### config.mk
export PLATFORM = ihp-sg13g2
export DESIGN_NAME = id_ex_stage
export DESIGN_NICKNAME = d
export VERILOG_FILES = /design/src/rtl/mips_pkg.sv /design/src/rtl/id_ex_stage_load_use_detect.sv /design/src/rtl/id_ex_stage.sv
export SDC_FILE = /design/constraint.sdc
export NUM_CORES = 1
export LEC_CHECK = 0
export BUFFER_PORTS_ARGS = -buffer_cell sg13g2_buf_2
export CAP_MARGIN = 20
export CORE_MARGIN = 25
export CORE_UTILIZATION = 43
export CTS_BUF_LIST = sg13g2_buf_2
export DETAILED_ROUTE_END_ITERATION = 6
export PLACE_DENSITY = 0.76
export SLEW_MARGIN = 15
export SYNTH_ARGS = -nofsm -noshare
export SYNTH_HDL_FRONTEND = slang
export SYNTH_SLANG_ARGS = --single-unit
### constraint.sdc
create_clock -name clock -period 1.2 [get_ports clock]
set_clock_uncertainty 0.05 [all_clocks]
set_input_delay 0.24 -clock clock [delete_from_list [all_inputs] [get_ports clock]]
set_output_delay 0.24 -clock clock [all_outputs]
set_load 0.05 [all_outputs]
### src/rtl/mips_pkg.sv
// Shared definitions for the 5-stage MIPS core: control-bus layout, hazard FSM states and opcodes.
package mips_pkg;

  localparam int CTRL_WIDTH    = 9;
  localparam int CTRL_REGWRITE = 8;
  localparam int CTRL_MEMTOREG = 7;
  localparam int CTRL_MEMREAD  = 6;
  localparam int CTRL_MEMWRITE = 5;
  localparam int CTRL_BRANCH   = 4;
  localparam int CTRL_ALUSRC   = 3;
  localparam int CTRL_REGDST   = 2;
  localparam int CTRL_ALUOP_HI = 1;
  localparam int CTRL_ALUOP_LO = 0;

  typedef struct packed {
    logic       regwrite;
    logic       memtoreg;
    logic       memread;
    logic       memwrite;
    logic       branch;
    logic       alusrc;
    logic       regdst;
    logic [1:0] aluop;
  } ctrl_t;

  typedef enum logic [1:0] {
    RUN    = 2'd0,
    BUBBLE = 2'd1,
    FREEZE = 2'd2
  } stage_state_e;

  localparam logic [4:0] REG_ZERO = 5'd0;

  localparam logic [5:0] OP_RTYPE = 6'h00;
  localparam logic [5:0] OP_LW    = 6'h23;
  localparam logic [5:0] OP_SW    = 6'h2B;
  localparam logic [5:0] OP_BEQ   = 6'h04;

  // Destination register selection shared by every stage that resolves writeback targets.
  function automatic logic [4:0] pick_dst(input ctrl_t c, input logic [4:0] rd, input logic [4:0] rt);
    return c.regdst ? rd : rt;
  endfunction

endpackage

### src/rtl/id_ex_stage_load_use_detect.sv
// Combinational load-use detector: a load in EX whose target is read by the instruction in ID.
module load_use_detect
  import mips_pkg::*;
#(
  parameter int RW = 5
) (
  input  logic          ex_memread_i,
  input  logic [RW-1:0] ex_rt_i,
  input  logic          id_valid_i,
  input  logic [RW-1:0] id_rs_i,
  input  logic [RW-1:0] id_rt_i,
  input  logic          id_uses_rt_i,
  output logic          load_use_o
);

  logic rt_live;
  logic rs_match;
  logic rt_match;

  // r0 is hard-wired zero, so a load targeting it can never create a dependency.
  assign rt_live    = (ex_rt_i != RW'(REG_ZERO));
  assign rs_match   = (ex_rt_i == id_rs_i);
  assign rt_match   = id_uses_rt_i & (ex_rt_i == id_rt_i);
  assign load_use_o = ex_memread_i & rt_live & id_valid_i & (rs_match | rt_match);

endmodule

### src/rtl/id_ex_stage.sv
// ID/EX pipeline register with load-use stall, flush bubbles and memory freeze.
// Optional hazard counters are built when HAZARD_STATS_EN is defined.
module id_ex_stage
  import mips_pkg::*;
#(
  parameter int DW     = 32,
  parameter int RW     = 5,
  parameter int CTRL_W = 9
) (
  input  logic              clock,
  input  logic              reset_n,
  input  logic              id_valid,
  input  logic [5:0]        id_op,
  input  logic [RW-1:0]     id_rs,
  input  logic [RW-1:0]     id_rt,
  input  logic [RW-1:0]     id_rd,
  input  logic              id_uses_rt,
  input  logic [DW-1:0]     id_rs_val,
  input  logic [DW-1:0]     id_rt_val,
  input  logic [DW-1:0]     id_imm,
  input  logic [CTRL_W-1:0] id_ctrl,
  input  logic              flush,
  input  logic              mem_busy,
  output logic              stall_o,
  output logic              ex_valid,
  output logic [5:0]        ex_op,
  output logic [RW-1:0]     ex_rs,
  output logic [RW-1:0]     ex_rt,
  output logic [RW-1:0]     ex_dst,
  output logic [DW-1:0]     ex_rs_val,
  output logic [DW-1:0]     ex_rt_val,
  output logic [DW-1:0]     ex_imm,
  output logic [CTRL_W-1:0] ex_ctrl
`ifdef HAZARD_STATS_EN
  ,
  output logic [31:0]       bubble_cnt,
  output logic [31:0]       freeze_cnt
`endif
);

  stage_state_e state_q;
  stage_state_e resume_q;
  stage_state_e active_state;

  logic              ex_valid_q,  ex_valid_d;
  logic [5:0]        ex_op_q,     ex_op_d;
  logic [RW-1:0]     ex_rs_q,     ex_rs_d;
  logic [RW-1:0]     ex_rt_q,     ex_rt_d;
  logic [RW-1:0]     ex_dst_q,    ex_dst_d;
  logic [DW-1:0]     ex_rs_val_q, ex_rs_val_d;
  logic [DW-1:0]     ex_rt_val_q, ex_rt_val_d;
  logic [DW-1:0]     ex_imm_q,    ex_imm_d;
  logic [CTRL_W-1:0] ex_ctrl_q,   ex_ctrl_d;

  ctrl_t id_ctrl_s;
  ctrl_t ex_ctrl_s;
  logic  load_use;
  logic  hazard;
  logic  kill;

  assign id_ctrl_s = id_ctrl[CTRL_WIDTH-1:0];
  assign ex_ctrl_s = ex_ctrl_q[CTRL_WIDTH-1:0];

  load_use_detect #(
    .RW (RW)
  ) u_load_use (
    .ex_memread_i (ex_ctrl_s.memread),
    .ex_rt_i      (ex_rt_q),
    .id_valid_i   (id_valid),
    .id_rs_i      (id_rs),
    .id_rt_i      (id_rt),
    .id_uses_rt_i (id_uses_rt),
    .load_use_o   (load_use)
  );

  // FREEZE is transparent: once memory releases, the cycle behaves as the state it interrupted.
  assign active_state = (state_q == FREEZE) ? resume_q : state_q;
  assign hazard       = load_use & (active_state == RUN);
  assign stall_o      = reset_n & (mem_busy | (~flush & hazard));

  always_ff @(posedge clock or negedge reset_n) begin
    if (!reset_n) begin
      state_q  <= RUN;
      resume_q <= RUN;
    end else if (mem_busy) begin
      state_q  <= FREEZE;
      resume_q <= active_state;
    end else if (!flush && hazard) begin
      state_q  <= BUBBLE;
    end else begin
      state_q  <= RUN;
    end
  end

  // A flush, a load-use stall or an empty ID slot all become a fully zeroed bubble.
  always_comb begin
    kill        = flush | hazard | ~id_valid;
    ex_valid_d  = 1'b0;
    ex_op_d     = '0;
    ex_rs_d     = '0;
    ex_rt_d     = '0;
    ex_dst_d    = '0;
    ex_rs_val_d = '0;
    ex_rt_val_d = '0;
    ex_imm_d    = '0;
    ex_ctrl_d   = '0;
    if (!kill) begin
      ex_valid_d  = 1'b1;
      ex_op_d     = id_op;
      ex_rs_d     = id_rs;
      ex_rt_d     = id_rt;
      ex_dst_d    = id_ctrl_s.regdst ? id_rd : id_rt;
      ex_rs_val_d = id_rs_val;
      ex_rt_val_d = id_rt_val;
      ex_imm_d    = id_imm;
      ex_ctrl_d   = id_ctrl;
    end
  end

  always_ff @(posedge clock or negedge reset_n) begin
    if (!reset_n) begin
      ex_valid_q  <= 1'b0;
      ex_op_q     <= '0;
      ex_rs_q     <= '0;
      ex_rt_q     <= '0;
      ex_dst_q    <= '0;
      ex_rs_val_q <= '0;
      ex_rt_val_q <= '0;
      ex_imm_q    <= '0;
      ex_ctrl_q   <= '0;
    end else if (!mem_busy) begin
      ex_valid_q  <= ex_valid_d;
      ex_op_q     <= ex_op_d;
      ex_rs_q     <= ex_rs_d;
      ex_rt_q     <= ex_rt_d;
      ex_dst_q    <= ex_dst_d;
      ex_rs_val_q <= ex_rs_val_d;
      ex_rt_val_q <= ex_rt_val_d;
      ex_imm_q    <= ex_imm_d;
      ex_ctrl_q   <= ex_ctrl_d;
    end
  end

  assign ex_valid  = ex_valid_q;
  assign ex_op     = ex_op_q;
  assign ex_rs     = ex_rs_q;
  assign ex_rt     = ex_rt_q;
  assign ex_dst    = ex_dst_q;
  assign ex_rs_val = ex_rs_val_q;
  assign ex_rt_val = ex_rt_val_q;
  assign ex_imm    = ex_imm_q;
  assign ex_ctrl   = ex_ctrl_q;

`ifdef HAZARD_STATS_EN
  logic [31:0] bubble_cnt_q;
  logic [31:0] freeze_cnt_q;

  // Counters wrap freely; only edges that actually insert a load-use bubble are counted as bubbles.
  always_ff @(posedge clock or negedge reset_n) begin
    if (!reset_n) begin
      bubble_cnt_q <= '0;
      freeze_cnt_q <= '0;
    end else if (mem_busy) begin
      freeze_cnt_q <= freeze_cnt_q + 32'd1;
    end else if (!flush && hazard) begin
      bubble_cnt_q <= bubble_cnt_q + 32'd1;
    end
  end

  assign bubble_cnt = bubble_cnt_q;
  assign freeze_cnt = freeze_cnt_q;
`endif

endmodule

# After elaboration in Yosys (flattened, before gate mapping)

Cells that the tools add are included.

Bits in writable memories: 0
Bits of input ports: 132
Latch bits: 0
Output and inout port bits: 128
Word-level logic and storage cells: 44
Memory bits (read-only): 0
Register bits: 131
Memories: 0

Bitwise logic cells: 13
$lt $le $gt $ge: 0
Div/mod/pow operators: 0
Reductions and logical operators: 4
Muxes and demuxes: 13
Add/subtract/negate cells: 0
Shift operators: 0
Equal/unequal tests: 3
$mul: 0

Operator list:

| operator           | number |
|---|---|
| $mux 32            | 3 |
| $mux 5             | 4 |
| $eq 5x5->1         | 2 |
| $mux 9             | 1 |
| $and 1x1->1        | 7 |
| $mux 6             | 1 |
| $reduce_bool 5->1  | 1 |
| $mux 2             | 2 |
| $or 1x1->1         | 4 |
| $eq 2x2->1 const B | 1 |
| $logic_not 2->1    | 1 |
| $mux 1             | 2 |
| $not 1->1          | 2 |
| $logic_and 1x1->1  | 1 |
| $logic_not 1->1    | 1 |

# Logic depth before layout (Yosys ltp)

Gate-level depths: netlist of the first run.

Word-level depth: 8
Depth in mapped cells: 8
Depth with buffers taken out: 5

# Modules after synthesis

Synthesis of the first run repeated with hierarchy kept, for this count alone.

Cell total of the unflattened synthesis: 607
Area, all modules: 11303.7 µm²

Modules (own cells, without submodules):

| module          | cells each | area each (µm²) | sequential area each (µm²) | instances |
|---|---|---|---|---|
| id_ex_stage     | 589        | 11071.4         | 6417.5                     | 1 |
| load_use_detect | 18         | 232.2           | 0.0                        | 1 |

# Least setup slack after synthesis of the first run

Ideal clock, no wire load.

Path kind: flip-flop to flip-flop
Start: register ex_rt_q[0] (netlist: ex_rt[0])
End: register ex_rs_val_q[10] (netlist: ex_rs_val[10])
Period minus slack after synthesis: 1.395 ns
Stages on the path, launching flop included: 9
Arrival time: 1.224 ns
Library setup time: 0.121 ns
Data required time: 1.029 ns
Path buffers: 3
Path slack: -0.195 ns
Cells stage by stage: dfrbpq_1 -> xor2_1 -> nor4_1 -> a22oi_1 -> o21ai_1 -> buf_8 -> buf_16 -> buf_16 -> o21ai_1

Longest elaborated chain between the ends: 8
Elaborated cells between the ends (all ways): 12
Classes of those cells: eq/ne (2); mux (1); bitwise (8); reduce/logical (1)

Ends and longest elaborated chain:

| element                                                | line                                                                 | RTL |
|---|---|---|
| from (decl)                                            | id_ex_stage.sv:48                                                    | `logic [RW-1:0] ex_rt_q, ex_rt_d;` |
| from (signal assigned)                                 | id_ex_stage.sv:135                                                   | `ex_rt_q <= ex_rt_d;` |
| $eq 5x5->1 / $reduce_bool 5->1 (equally long branches) | id_ex_stage_load_use_detect.sv:23, id_ex_stage_load_use_detect.sv:21 |  |
| $and 1x1->1, on equally long branches                  | id_ex_stage_load_use_detect.sv:23, id_ex_stage_load_use_detect.sv:24 |  |
| $or 1x1->1 / $and 1x1->1 (equally long branches)       | id_ex_stage_load_use_detect.sv:24                                    | `assign load_use_o = ex_memread_i & rt_live & id_valid_i & (rs_match \| rt_match);` |
| $and 1x1->1 (*)                                        | id_ex_stage_load_use_detect.sv:24                                    |  |
| $and 1x1->1 (*)                                        | id_ex_stage.sv:78                                                    | `assign hazard = load_use & (active_state == RUN);` |
| $or 1x1->1 (*) (2 in a row)                            | id_ex_stage.sv:97                                                    | `kill = flush \| hazard \| ~id_valid;` |
| $mux 32 (*)                                            | id_ex_stage.sv:107                                                   | `if (!kill) begin` |
| to (signal assigned)                                   | id_ex_stage.sv:137                                                   | `ex_rs_val_q <= ex_rs_val_d;` |
| to (decl)                                              | id_ex_stage.sv:50                                                    | `logic [DW-1:0] ex_rs_val_q, ex_rs_val_d;` |

Mark *: on every way between the ends. The rest lies on a longest branch, timed or not.
A chain may end at the register's enable or synchronous reset.

# Worst setup path after layout of the first run

Start: register ex_rt_q[3] (netlist: ex_rt[3])
End: output stall_o

Longest elaborated chain between the ends: 8
Elaborated cells between the ends (all ways): 12
Classes of those cells: eq/ne (2); bitwise (9); reduce/logical (1)

Ends and longest elaborated chain:

| element                                                | line                                                                 | RTL |
|---|---|---|
| $eq 5x5->1 / $reduce_bool 5->1 (equally long branches) | id_ex_stage_load_use_detect.sv:23, id_ex_stage_load_use_detect.sv:21 |  |
| $and 1x1->1, on equally long branches                  | id_ex_stage_load_use_detect.sv:23, id_ex_stage_load_use_detect.sv:24 |  |
| $or 1x1->1 / $and 1x1->1 (equally long branches)       | id_ex_stage_load_use_detect.sv:24                                    |  |
| $and 1x1->1 (*)                                        | id_ex_stage_load_use_detect.sv:24                                    |  |
| $and 1x1->1 (*)                                        | id_ex_stage.sv:78                                                    |  |
| $and 1x1->1 (*)                                        | id_ex_stage.sv:79                                                    | `assign stall_o = reset_n & (mem_busy \| (~flush & hazard));` |
| $or 1x1->1 (*)                                         | id_ex_stage.sv:79                                                    |  |
| $and 1x1->1 (*)                                        | id_ex_stage.sv:79                                                    |  |
| to (decl)                                              | id_ex_stage.sv:24                                                    | `output logic stall_o,` |

Marked as above.

==> flow_metrics.py, run 1 <==
metrics = {
    "floorplanning": {
        "die_area_mm2": 0.04139,
        "die_x_um": 203.5,
        "rows": 40,
        "die_h_um": 203.5,
        "ioPinCount": 260,
        "start_util_pct": 43.88,
        "tap_cells": 0,
        "core_mm2": 0.02308,
    },
    "timing": {
        "rsz0062_at_grt": "yes",
        "hold_viol_final": 0,
        "tightest_slew_ns": 0.2108,
        "max_freq_mhz": 587.0,
        "drv_fanout": 1,
        "period_minus_slack_ns": 1.704,
        "finalCritPeriodShare_pct": 142.0,
        "fin_setup_tns_ns": -23.73,
        "setup_viol": 128,
        "slew-limit-headroom_pct": 91.59,
        "slew_violations": 0,
        "setup_ws_ns": -0.5037,
    },
    "clock_tree": {
        "cts-root-buf": "buf_2",
        "cts_sinks": 131,
        "clk_pin_slew_worst_paths_ns": 0.06,
        "clk_latency_ns": 0.43,
        "htree_levels": 5,
        "clockBufferDepth": 3,
        "numCtsBuffers": 49,
        "cts_tree": "done",
    },
    "worst_setup_path": {
        "cp-start-kind": "flip-flop",
        "r2r_start": "ex_rt[0]$_DFFE_PN0N_",
        "cp_num_cells": 8,
        "crit_path_max_incr_delay_ns": 0.21,
        "path_buf_inv": 3,
        "slowest_stage": "dfrbpq_2",
        "cp-startpoint": "ex_rt[3]$_DFFE_PN0N_",
        "crit_arrival_ns": 1.41,
        "crit_family": "buffers and inverters",
        "r2r-end": "ex_rt_val[11]$_DFFE_PN0N_",
        "crit_top_cell": "buf_8",
        "crit_required_ns": 0.91,
        "crit_fanout": 4,
        "worstSetupEndpointType": "primary output",
        "reg2reg_setup_slack_ns": -0.26,
        "reg2reg_depth": 12,
        "crit_type": "flip-flop to primary output",
        "crit_chain": "buf_8 -> xor2_1 -> nor2_1 -> a22oi_1 -> buf_4 -> nor4_2 -> a21o_2 -> buf_8",
    },
    "drt": {
        "dr_total_vias": 5893,
        "routed_wl_um": 32160,
        "drc": 0,
        "first_iter_violations": 520,
        "viasPerCell": 5.392,
        "first_pass_iters": 5,
        "wl_per_cell_um": 29.42,
        "ant_nets": 0,
    },
    "final_layout": {
        "area_delta_synth_final_pct": 62.01,
        "final_nets": 1222,
        "finalNonFillerCells": 1093,
        "nFillCells": 968,
        "layout_commonest_cell": "buf_2",
        "most-common-layout-cells": "buf_2 (317), o21ai_1 (128), inv_1 (127), nand2_1 (127), dfrbpq_1 (125)",
        "antenna_cells": 0,
        "drive_gt1_share_pct": 33.94,
    },
    "pwr": {
        "leakagePower_nw": 587.2,
        "p_int_mw": 7.720,
        "p_switching_mw": 2.021,
        "ir_drop_mv": 11.76,
        "seqPwrFrac_pct": 64.2,
        "combPwrFrac_pct": 16.1,
        "sw_frac_of_total_pct": 20.75,
        "clkPwrFrac_pct": 19.7,
        "power_density_mw_per_mm2": 593.8,
    },
    "global_routing": {
        "grtUsageTotal_pct": 9.721,
        "grt_pass1_vias": 5715,
        "grt.overflow.total": 0,
        "grt_max_degree": 17,
        "antenna_found_initial": 0,
        "grt_pass1_wl_um": 44470,
    },
    "synthesis": {
        "synth_cell_types": 19,
        "synth_nets": 710,
        "synth-simple-area-share_pct": 10.88,
        "synthMuxAreaShare_pct": 0,
        "ys_ff_latch": 131,
        "yosysWarnings": 1,
        "synth.avg_cell_area_um2": 17.52,
        "synth_comb_area_leader": "compound AO/OA/AOI/OAI gates",
        "synth_compound_area_share_pct": 12.38,
        "syn_inst": 578,
        "synthXorXnorAreaFrac_pct": 1.433,
        "seq_area_frac_synth_pct": 63.38,
        "synth_area_mm2": 0.01013,
    },
    "job": {
        "max_cap_violations": 0,
    },
    "run_status": {
        "outcome": "finished, violations left",
        "violations": "max-fanout violations, negative setup slack",
    },
    "hold_path": {
        "hold_start": "id_rd[3]",
        "hp-class": "input pin to flip-flop",
        "hold_depth": 4,
        "min_to": "ex_dst[3]$_DFFE_PN0N_",
    },
    "placed_design": {
        "dp_hpwl_um": 21210,
        "port_buffers": 259,
        "globalplace.congestion": 0.5973,
        "dpl_worst_slack_ns": -0.3760,
        "placed_cells": 899,
    },
}
cells by family (layout without fill, tap and decap cells):
kind of cell	after synthesis	in the layout
AOI/OAI and AO/OA	137	137
xor gates and xnor gates	10	10
buffers and inverters	154	669
DFF	131	131
and+or+nand+nor	146	146
what timing repair did:
action,in CTS,in global routing
setup buffers,11,14
endpoints found under the setup margin,130,135
pin swaps,8,25
endpoints found under the hold margin,115,6
resized for setup,24,62
hold buffers,115,6
final cells by class:
cell class                 instances  area [um2]  share of cell area [%]
clock buffer                      51       462.7                   2.820
clock inverter                     3       16.33                 0.09954
inverter                         124       675.0                   4.114
multi-input combinational        293        2542                   15.49
sequential                       131        6428                   39.18
timing repair buffer             491        6281                   38.29
Yosys cell counts:
cell type / instances / area (um2)
nand2_2: 1 / 10.89
nor2_1: 2 / 14.52
buf_1: 16 / 116.1
xor2_1: 9 / 130.6
nand4_1: 1 / 10.89
xnor2_1: 1 / 14.52
a21oi_1: 5 / 45.36
and2_1: 7 / 63.50
inv_1: 124 / 675.0
a21o_1: 2 / 25.40
buf_16: 4 / 181.4
buf_8: 10 / 235.9
nor4_1: 4 / 43.55
nand2b_1: 2 / 18.14
a22oi_1: 2 / 21.70
nand2_1: 127 / 921.7
nor3_1: 2 / 18.14
dfrbpq_1: 131 / 6418
o21ai_1: 128 / 1161
flip-flops by register name, summed over array words and instances (netlist names), 5 cells and up:
| register | flops |
|---|---|
| ex_rs_val | 32 |
| ex_rt_val | 32 |
| ex_dst | 5 |
| ex_rs | 5 |
| ex_imm | 32 |
| ex_ctrl | 9 |
| ex_op | 6 |
| ex_rt | 5 |
routing by layer:
layer | wire length [um] | vias up | global-route usage, %
Metal4 | 1669 | 4 | 0.4759
Metal2 | 17960 | 2776 | 26.20
Metal5 | 13 | - | 0
Metal1 | - | 2901 | -
Metal3 | 12510 | 212 | 13.67
metrics by stage:
stage	cell area, um2	power (mW)	hold WS, ns	util, %
detailed placement	12890	7.483	0.2299	55.86
global route	16410	10.09	0.002611	71.08
CTS	15510	9.594	0.004324	67.19
floorplan	10140	6.961	0.2202	-
finish	16410	9.742	0.04772	71.08
global placement	12890	7.467	0.2264	55.86
worst max path at each step:
stage | end | slack, ns
after CTS | stall_o | -0.48
after global placement | ex_rt_val[1]$_DFFE_PN0N_ | -0.32
after floorplan | ex_rs_val[10]$_DFFE_PN0N_ | -0.09
after detailed placement | ex_rt_val[1]$_DFFE_PN0N_ | -0.38
final | stall_o | -0.50
after global routing | stall_o | -0.63
worst register-to-register path: cells and delay by family (launching register included):
| family | cells | stage delay, ns |
|---|---|---|
| and+or+nand+nor | 3 | 0.29 |
| DFF | 1 | 0.21 |
| buffers and inverters | 7 | 0.58 |
| AOI/OAI and AO/OA | 2 | 0.18 |
power by group through the flow:
stage	clock [mW]	combinational, mW	sequential [mW]
2_1_floorplan	0	0.261	6.70
3_3_place_gp	0	1.14	6.33
3_5_place_dp	0	1.15	6.33
4_1_cts	1.93	1.42	6.25
5_1_grt	2.18	1.65	6.26
6_report	1.92	1.57	6.25
Power figures use the tool's default switching activity.
==> run 2: changes to the inputs <==
ABC_AREA = 1   (was not set)
==> flow_metrics.py, run 2 <==
metrics = {
    "timing": {
        "rsz0062_at_grt": "yes",
        "fin_setup_tns_ns": -28.06,
        "max_freq_mhz": 584.5,
        "slew-limit-headroom_pct": 90.73,
        "tightest_slew_ns": 0.2324,
        "setup_ws_ns": -0.5108,
        "drv_fanout": 1,
        "slew_violations": 0,
        "period_minus_slack_ns": 1.711,
        "hold_viol_final": 0,
        "setup_viol": 127,
        "finalCritPeriodShare_pct": 142.6,
    },
    "final_layout": {
        "drive_gt1_share_pct": 41.37,
        "most-common-layout-cells": "buf_2 (312), inv_1 (130), dlygate4sd3_1 (129)",
        "register_area_mm2": 0.006428,
        "final_cell_area_mm2": 0.01696,
        "antenna_cells": 0,
        "nFillCells": 985,
        "multi_input_area_mm2": 0.002961,
        "area_delta_synth_final_pct": 60.64,
        "layout_commonest_cell": "buf_2",
        "final_nets": 1265,
    },
    "worst_setup_path": {
        "crit_type": "flip-flop to primary output",
        "crit_fanout": 2,
        "reg2reg_depth": 14,
        "r2r_start": "ex_rt[0]$_DFFE_PN0N_",
        "crit_arrival_ns": 1.42,
        "worstSetupEndpointType": "primary output",
        "crit_required_ns": 0.91,
        "r2r-end": "ex_imm[19]$_DFFE_PN0N_",
        "cp-start-kind": "flip-flop",
        "reg2reg_setup_slack_ns": -0.29,
    },
    "synthesis": {
        "yosys-top-cells-area": "dfrbpq_1 (61%), o21ai_1 (10%), nand2_1 (7.0%)",
        "yosysWarnings": 1,
        "seq_area_frac_synth_pct": 60.79,
        "synth_top_area_share_pct": 60.79,
        "syn_inst": 614,
        "synth.avg_cell_area_um2": 17.19,
        "synth_ff_type": "dfrbpq_1",
        "synth_cell_types": 20,
        "synth_area_mm2": 0.01056,
        "ys_ff_latch": 131,
        "yosysTopAreaCell": "dfrbpq_1",
        "post-synth-top-count-cell": "dfrbpq_1",
        "synth_nets": 746,
        "netlist_top_cells_count": "dfrbpq_1 (131), inv_1 (128), o21ai_1 (118)",
    },
    "global_routing": {
        "grt_pass1_wl_um": 50030,
        "antenna_found_initial": 0,
        "grtUsageTotal_pct": 10.66,
        "grt_pass1_vias": 6372,
        "grt.overflow.total": 0,
        "grt_max_degree": 17,
    },
    "job": {
        "max_cap_violations": 0,
    },
    "drt": {
        "ant_nets": 0,
        "viasPerCell": 5.450,
        "routed_wl_um": 34570,
        "dr_wl_metal3_um": 14540,
        "dr_wl_metal4_um": 1414,
        "dr_total_vias": 6191,
        "wl_per_cell_um": 30.43,
        "drc": 0,
        "metal2_length_um": 18610,
        "first_iter_violations": 391,
        "first_pass_iters": 4,
    },
    "pwr": {
        "ir_drop_mv": 4.884,
        "leakagePower_nw": 640.5,
        "power_density_mw_per_mm2": 585.6,
    },
    "hold_path": {
        "hold_depth": 4,
        "hp-class": "input pin to flip-flop",
        "hold_start": "flush",
        "min_to": "state_q[0]$_DFF_PN0_",
    },
    "floorplanning": {
        "ioPinCount": 260,
        "die_h_um": 206.7,
        "tap_cells": 0,
        "die_x_um": 206.7,
        "core_mm2": 0.02418,
        "rows": 41,
        "start_util_pct": 43.66,
        "die_area_mm2": 0.04272,
    },
    "clock_tree": {
        "cts-root-buf": "buf_2",
        "clockBufferDepth": 3,
        "clk_latency_ns": 0.43,
        "htree_levels": 5,
        "cts_sinks": 131,
        "numCtsBuffers": 49,
        "cts_tree": "done",
        "clk_pin_slew_worst_paths_ns": 0.06,
    },
    "run_status": {
        "outcome": "finished, violations left",
        "violations": "max-fanout violations, negative setup slack",
    },
    "placed_design": {
        "port_buffers": 259,
        "dp_hpwl_um": 21850,
        "dpl_cell_area_mm2": 0.01350,
        "globalplace.congestion": 0.6000,
    },
}
[run 2: changes by cell type in the layout (fill, tap and decap cells not counted), sizes merged, moves of 4 or more]
cell / previous run / this run
nor2: 2 / 10
nand3: 0 / 8
xor2: 9 / 5
dlygate4sd3: 121 / 129
a21oi: 5 / 14
nor4: 4 / 0
and2: 7 / 0
inv: 127 / 136
o21ai: 128 / 118
nand2: 128 / 155
[run 2: worst max-delay path, cell delays in order, from the launching register on]
cell,delay [ns]
dfrbpq_2,0.19
o21ai_1,0.12
nand4_1,0.18
nor2_2,0.11
nand2_2,0.06
or2_1,0.13
a21oi_2,0.09
buf_8,0.11
[run 2: cell families (layout without fill, tap and decap cells)]
kind of cell              count (synthesis)  in the layout  synth area share [%]
AOI/OAI and AO/OA                       132            132                 11.34
DFF                                     131            131                 60.79
and+or+nand+nor                         182            182                 14.83
buffers and inverters                   164            686                 12.34
xor gates and xnor gates                  5              5                0.6875
[run 2: stage by stage]
step | util, % | setup WS, ns | std cells | power, mW | hold slack (ns)
2_1_floorplan | - | -0.05529 | 614 | 7.024 | 0.2222
3_3_place_gp | 55.86 | -0.1607 | 940 | 7.584 | 0.2278
3_5_place_dp | 55.86 | -0.1845 | 940 | 7.603 | 0.2313
4_1_cts | 69.43 | -0.5029 | 1133 | 9.819 | 0.007518
5_1_grt | 70.14 | -0.6215 | 1136 | 10.25 | 0.005517
6_report | 70.14 | -0.5108 | 1136 | 9.929 | 0.06983
[run 2: per-layer routing]
metal   part of all wire [%]  GRT usage, %
Metal4                   4.1        0.5516
Metal5                 0.014             0
Metal2                    54         27.95
Metal3                    42         15.56
[run 2: timing repair]
item                       4_1_cts  5_1_grt
pin swaps                        9       10
setup endpoints to repair      121      137
hold endpoints to repair       129        3
setup buffers                   12        9
hold buffers                   127        2
gates resized for setup         90       15
[run 2: final cells by class]
| cell class | count | area share (%) |
|---|---|---|
| clock buffer | 51 | 2.728 |
| clock inverter | 3 | 0.09630 |
| inverter | 133 | 4.376 |
| multi-input combinational | 319 | 17.46 |
| sequential | 131 | 37.91 |
| timing repair buffer | 499 | 37.43 |
[run 2: power breakdown]
part	internal [mW]	total, mW	switching (mW)
combinational	0.749	1.68	0.928
clock	0.840	1.98	1.14
sequential	6.18	6.28	0.0943
[run 2: worst max-delay path by stage]
stage / start / endpoint / slack (ns) / cells after the start
final: resume_q[1]$_DFFE_PN0P_ / stall_o / -0.51 / 7
after global routing: ex_rt[0]$_DFFE_PN0N_ / stall_o / -0.62 / 10
after CTS: ex_rt[2]$_DFFE_PN0N_ / stall_o / -0.50 / 9
after detailed placement: id_rt[4] / ex_ctrl[3]$_DFFE_PN0N_ / -0.18 / 14
after global placement: id_rt[4] / ex_rs[3]$_DFFE_PN0N_ / -0.16 / 14
after floorplan: ex_rt[2]$_DFFE_PN0N_ / ex_rs_val[10]$_DFFE_PN0N_ / -0.06 / 12
==> run 3: changes to the inputs <==
SYNTH_HIERARCHICAL = 1   (was not set)
==> flow_metrics.py, run 3 <==
metrics = {
    "synthesis": {
        "netlist_top_cells_count": "inv_1 (132), dfrbpq_1 (131), o21ai_1 (117)",
        "synth_ff_type": "dfrbpq_1",
        "ys_ff_latch": 131,
        "synth_nets": 749,
        "yosysTopAreaCell": "dfrbpq_1",
        "synth_cell_types": 22,
        "synth_area_mm2": 0.01051,
        "yosys-top-cells-area": "dfrbpq_1 (61%), o21ai_1 (10%), nand2_1 (7.0%)",
        "post-synth-top-count-cell": "inv_1",
        "yosysWarnings": 4,
        "synth_top_area_share_pct": 61.08,
        "synth.avg_cell_area_um2": 17.03,
        "syn_inst": 617,
        "seq_area_frac_synth_pct": 61.08,
    },
    "placed_design": {
        "globalplace.congestion": 0.6125,
        "port_buffers": 259,
        "placed_cells": 951,
        "dp_hpwl_um": 22060,
    },
    "clock_tree": {
        "numCtsBuffers": 49,
        "clk_latency_ns": 0.44,
        "cts_sinks": 131,
        "clk_pin_slew_worst_paths_ns": 0.06,
        "clockBufferDepth": 3,
        "cts-root-buf": "buf_2",
        "cts_tree": "done",
        "htree_levels": 5,
    },
    "global_routing": {
        "antenna_found_initial": 0,
        "grt_pass1_wl_um": 48490,
        "grt_pass1_vias": 6291,
        "grt_max_degree": 17,
        "grt.overflow.total": 0,
        "grtUsageTotal_pct": 10.34,
    },
    "timing": {
        "tightest_slew_ns": 0.2631,
        "hold_viol_final": 0,
        "period_minus_slack_ns": 1.894,
        "setup_ws_ns": -0.6939,
        "holdWs_ns": 0.04710,
        "slew-limit-headroom_pct": 89.51,
        "slew_violations": 0,
        "finalCritPeriodShare_pct": 157.8,
        "rsz0062_at_grt": "yes",
        "max_freq_mhz": 528.0,
        "setup_viol": 129,
        "drv_fanout": 1,
    },
    "drt": {
        "drc": 0,
        "routed_wl_um": 36360,
        "wl_per_cell_um": 31.64,
        "first_iter_violations": 498,
        "ant_nets": 0,
        "viasPerCell": 5.568,
        "dr_total_vias": 6398,
        "first_pass_iters": 5,
    },
    "worst_setup_path": {
        "crit_arrival_ns": 1.60,
        "worstSetupEndpointType": "primary output",
        "r2r-end": "ex_rs_val[2]$_DFFE_PN0N_",
        "crit_type": "flip-flop to primary output",
        "crit_fanout": 3,
        "crit_required_ns": 0.91,
        "r2r_start": "ex_rt[4]$_DFFE_PN0N_",
        "reg2reg_depth": 15,
        "reg2reg_setup_slack_ns": -0.47,
        "cp-start-kind": "flip-flop",
    },
    "hold_path": {
        "min_to": "state_q[0]$_DFF_PN0_",
        "hp-class": "input pin to flip-flop",
        "hold_start": "flush",
        "hold_depth": 4,
    },
    "run_status": {
        "outcome": "finished, violations left",
        "violations": "max-fanout violations, negative setup slack",
    },
    "final_layout": {
        "multi_input_area_mm2": 0.003135,
        "finalNonFillerCells": 1149,
        "nFillCells": 831,
        "most-common-layout-cells": "buf_2 (321), inv_1 (134), dlygate4sd3_1 (129)",
        "antenna_cells": 0,
        "final_nets": 1277,
        "drive_gt1_share_pct": 45.69,
        "register_area_mm2": 0.006427,
        "layout_commonest_cell": "buf_2",
        "area_delta_synth_final_pct": 67.41,
    },
    "floorplanning": {
        "die_area_mm2": 0.04257,
        "start_util_pct": 44.68,
        "rows": 40,
        "core_mm2": 0.02351,
        "tap_cells": 0,
        "ioPinCount": 260,
        "die_x_um": 206.3,
        "die_h_um": 206.3,
    },
    "pwr": {
        "combPwrFrac_pct": 17.5,
        "power_mw": 10.04,
        "power_density_mw_per_mm2": 570.9,
        "sw_frac_of_total_pct": 22.04,
        "p_switching_mw": 2.214,
        "p_int_mw": 7.827,
        "leakagePower_nw": 589.7,
        "ir_drop_mv": 5.407,
        "seqPwrFrac_pct": 62.5,
        "clkPwrFrac_pct": 19.9,
    },
    "job": {
        "max_cap_violations": 0,
    },
}
==> run 3: worst max-delay path, cell delays in order, from the launching register on <==
cell and delay, ns:
dfrbpq_2 0.23, xnor2_1 0.16, nand2_1 0.12, nor2_2 0.10, nand2_2 0.08, a21oi_2 0.08
nand3_1 0.10, or2_1 0.14, a21oi_2 0.08, buf_8 0.11
==> run 3: how the worst max path moves through the flow <==
| stage | endpoint | cells after the start | slack [ns] | startpoint |
|---|---|---|---|---|
| after global placement | stall_o | 10 | -0.30 | id_rs[2] |
| after floorplan | stall_o | 8 | -0.17 | ex_rt[2]$_DFFE_PN0N_ |
| after CTS | stall_o | 9 | -0.64 | ex_rt[2]$_DFFE_PN0N_ |
| final | stall_o | 9 | -0.69 | ex_rt[4]$_DFFE_PN0N_ |
| after detailed placement | ex_rs_val[21]$_DFFE_PN0N_ | 14 | -0.42 | id_rs[0] |
| after global routing | stall_o | 9 | -0.88 | ex_rt[4]$_DFFE_PN0N_ |
==> run 3: stage by stage <==
stage	setup TNS, ns	utilization, %	area, um2	worst slack [ns]
after floorplan	-16.45	-	10590	-0.1723
after global placement	-28.33	57.18	13450	-0.3000
after detailed placement	-31.47	57.25	13460	-0.4168
after CTS	-32.96	69.32	16300	-0.6432
after global routing	-62.71	74.81	17590	-0.8766
final	-47.41	74.81	17590	-0.6939
==> run 3: layout make-up <==
class / count / share of cell area (%)
Sequential cell: 131 / 36.53
Inverter: 139 / 4.466
Clock inverter: 3 / 0.09283
Timing Repair Buffer: 506 / 38.40
Multi-Input combinational cell: 318 / 17.82
Clock buffer: 52 / 2.682
==> run 3: routing by layer <==
metal | wire length, um | track usage (%) | vias to the layer above
Metal1 | - | - | 3030
Metal2 | 18230 | 25.48 | 3077
Metal3 | 16240 | 16.57 | 288
Metal4 | 1871 | 0.2914 | 3
Metal5 | 12 | 0 | -
==> run 3: cells by family after synthesis <==
logic type      synth area share [%]
compound gates                 11.50
flops                          61.08
xor+xnor                      0.8289
buf+inv                        11.81
simple gates                   14.78
==> run 3: power groups by stage <==
stage | Combinational [mW] | Clock, mW | Sequential (mW)
final | 1.76 | 2.00 | 6.28
after global routing | 1.85 | 2.22 | 6.29
after CTS | 1.53 | 1.96 | 6.27
after detailed placement | 1.23 | 0 | 6.36
after global placement | 1.22 | 0 | 6.35
after floorplan | 0.286 | 0 | 6.74
==> run 3: timing repair <==
action,in CTS,in global routing
gates resized for setup,37,133
setup buffers,2,18
endpoints found under the hold margin,127,3
hold buffers,127,2
pin swaps,1,1
endpoints found under the setup margin,133,140
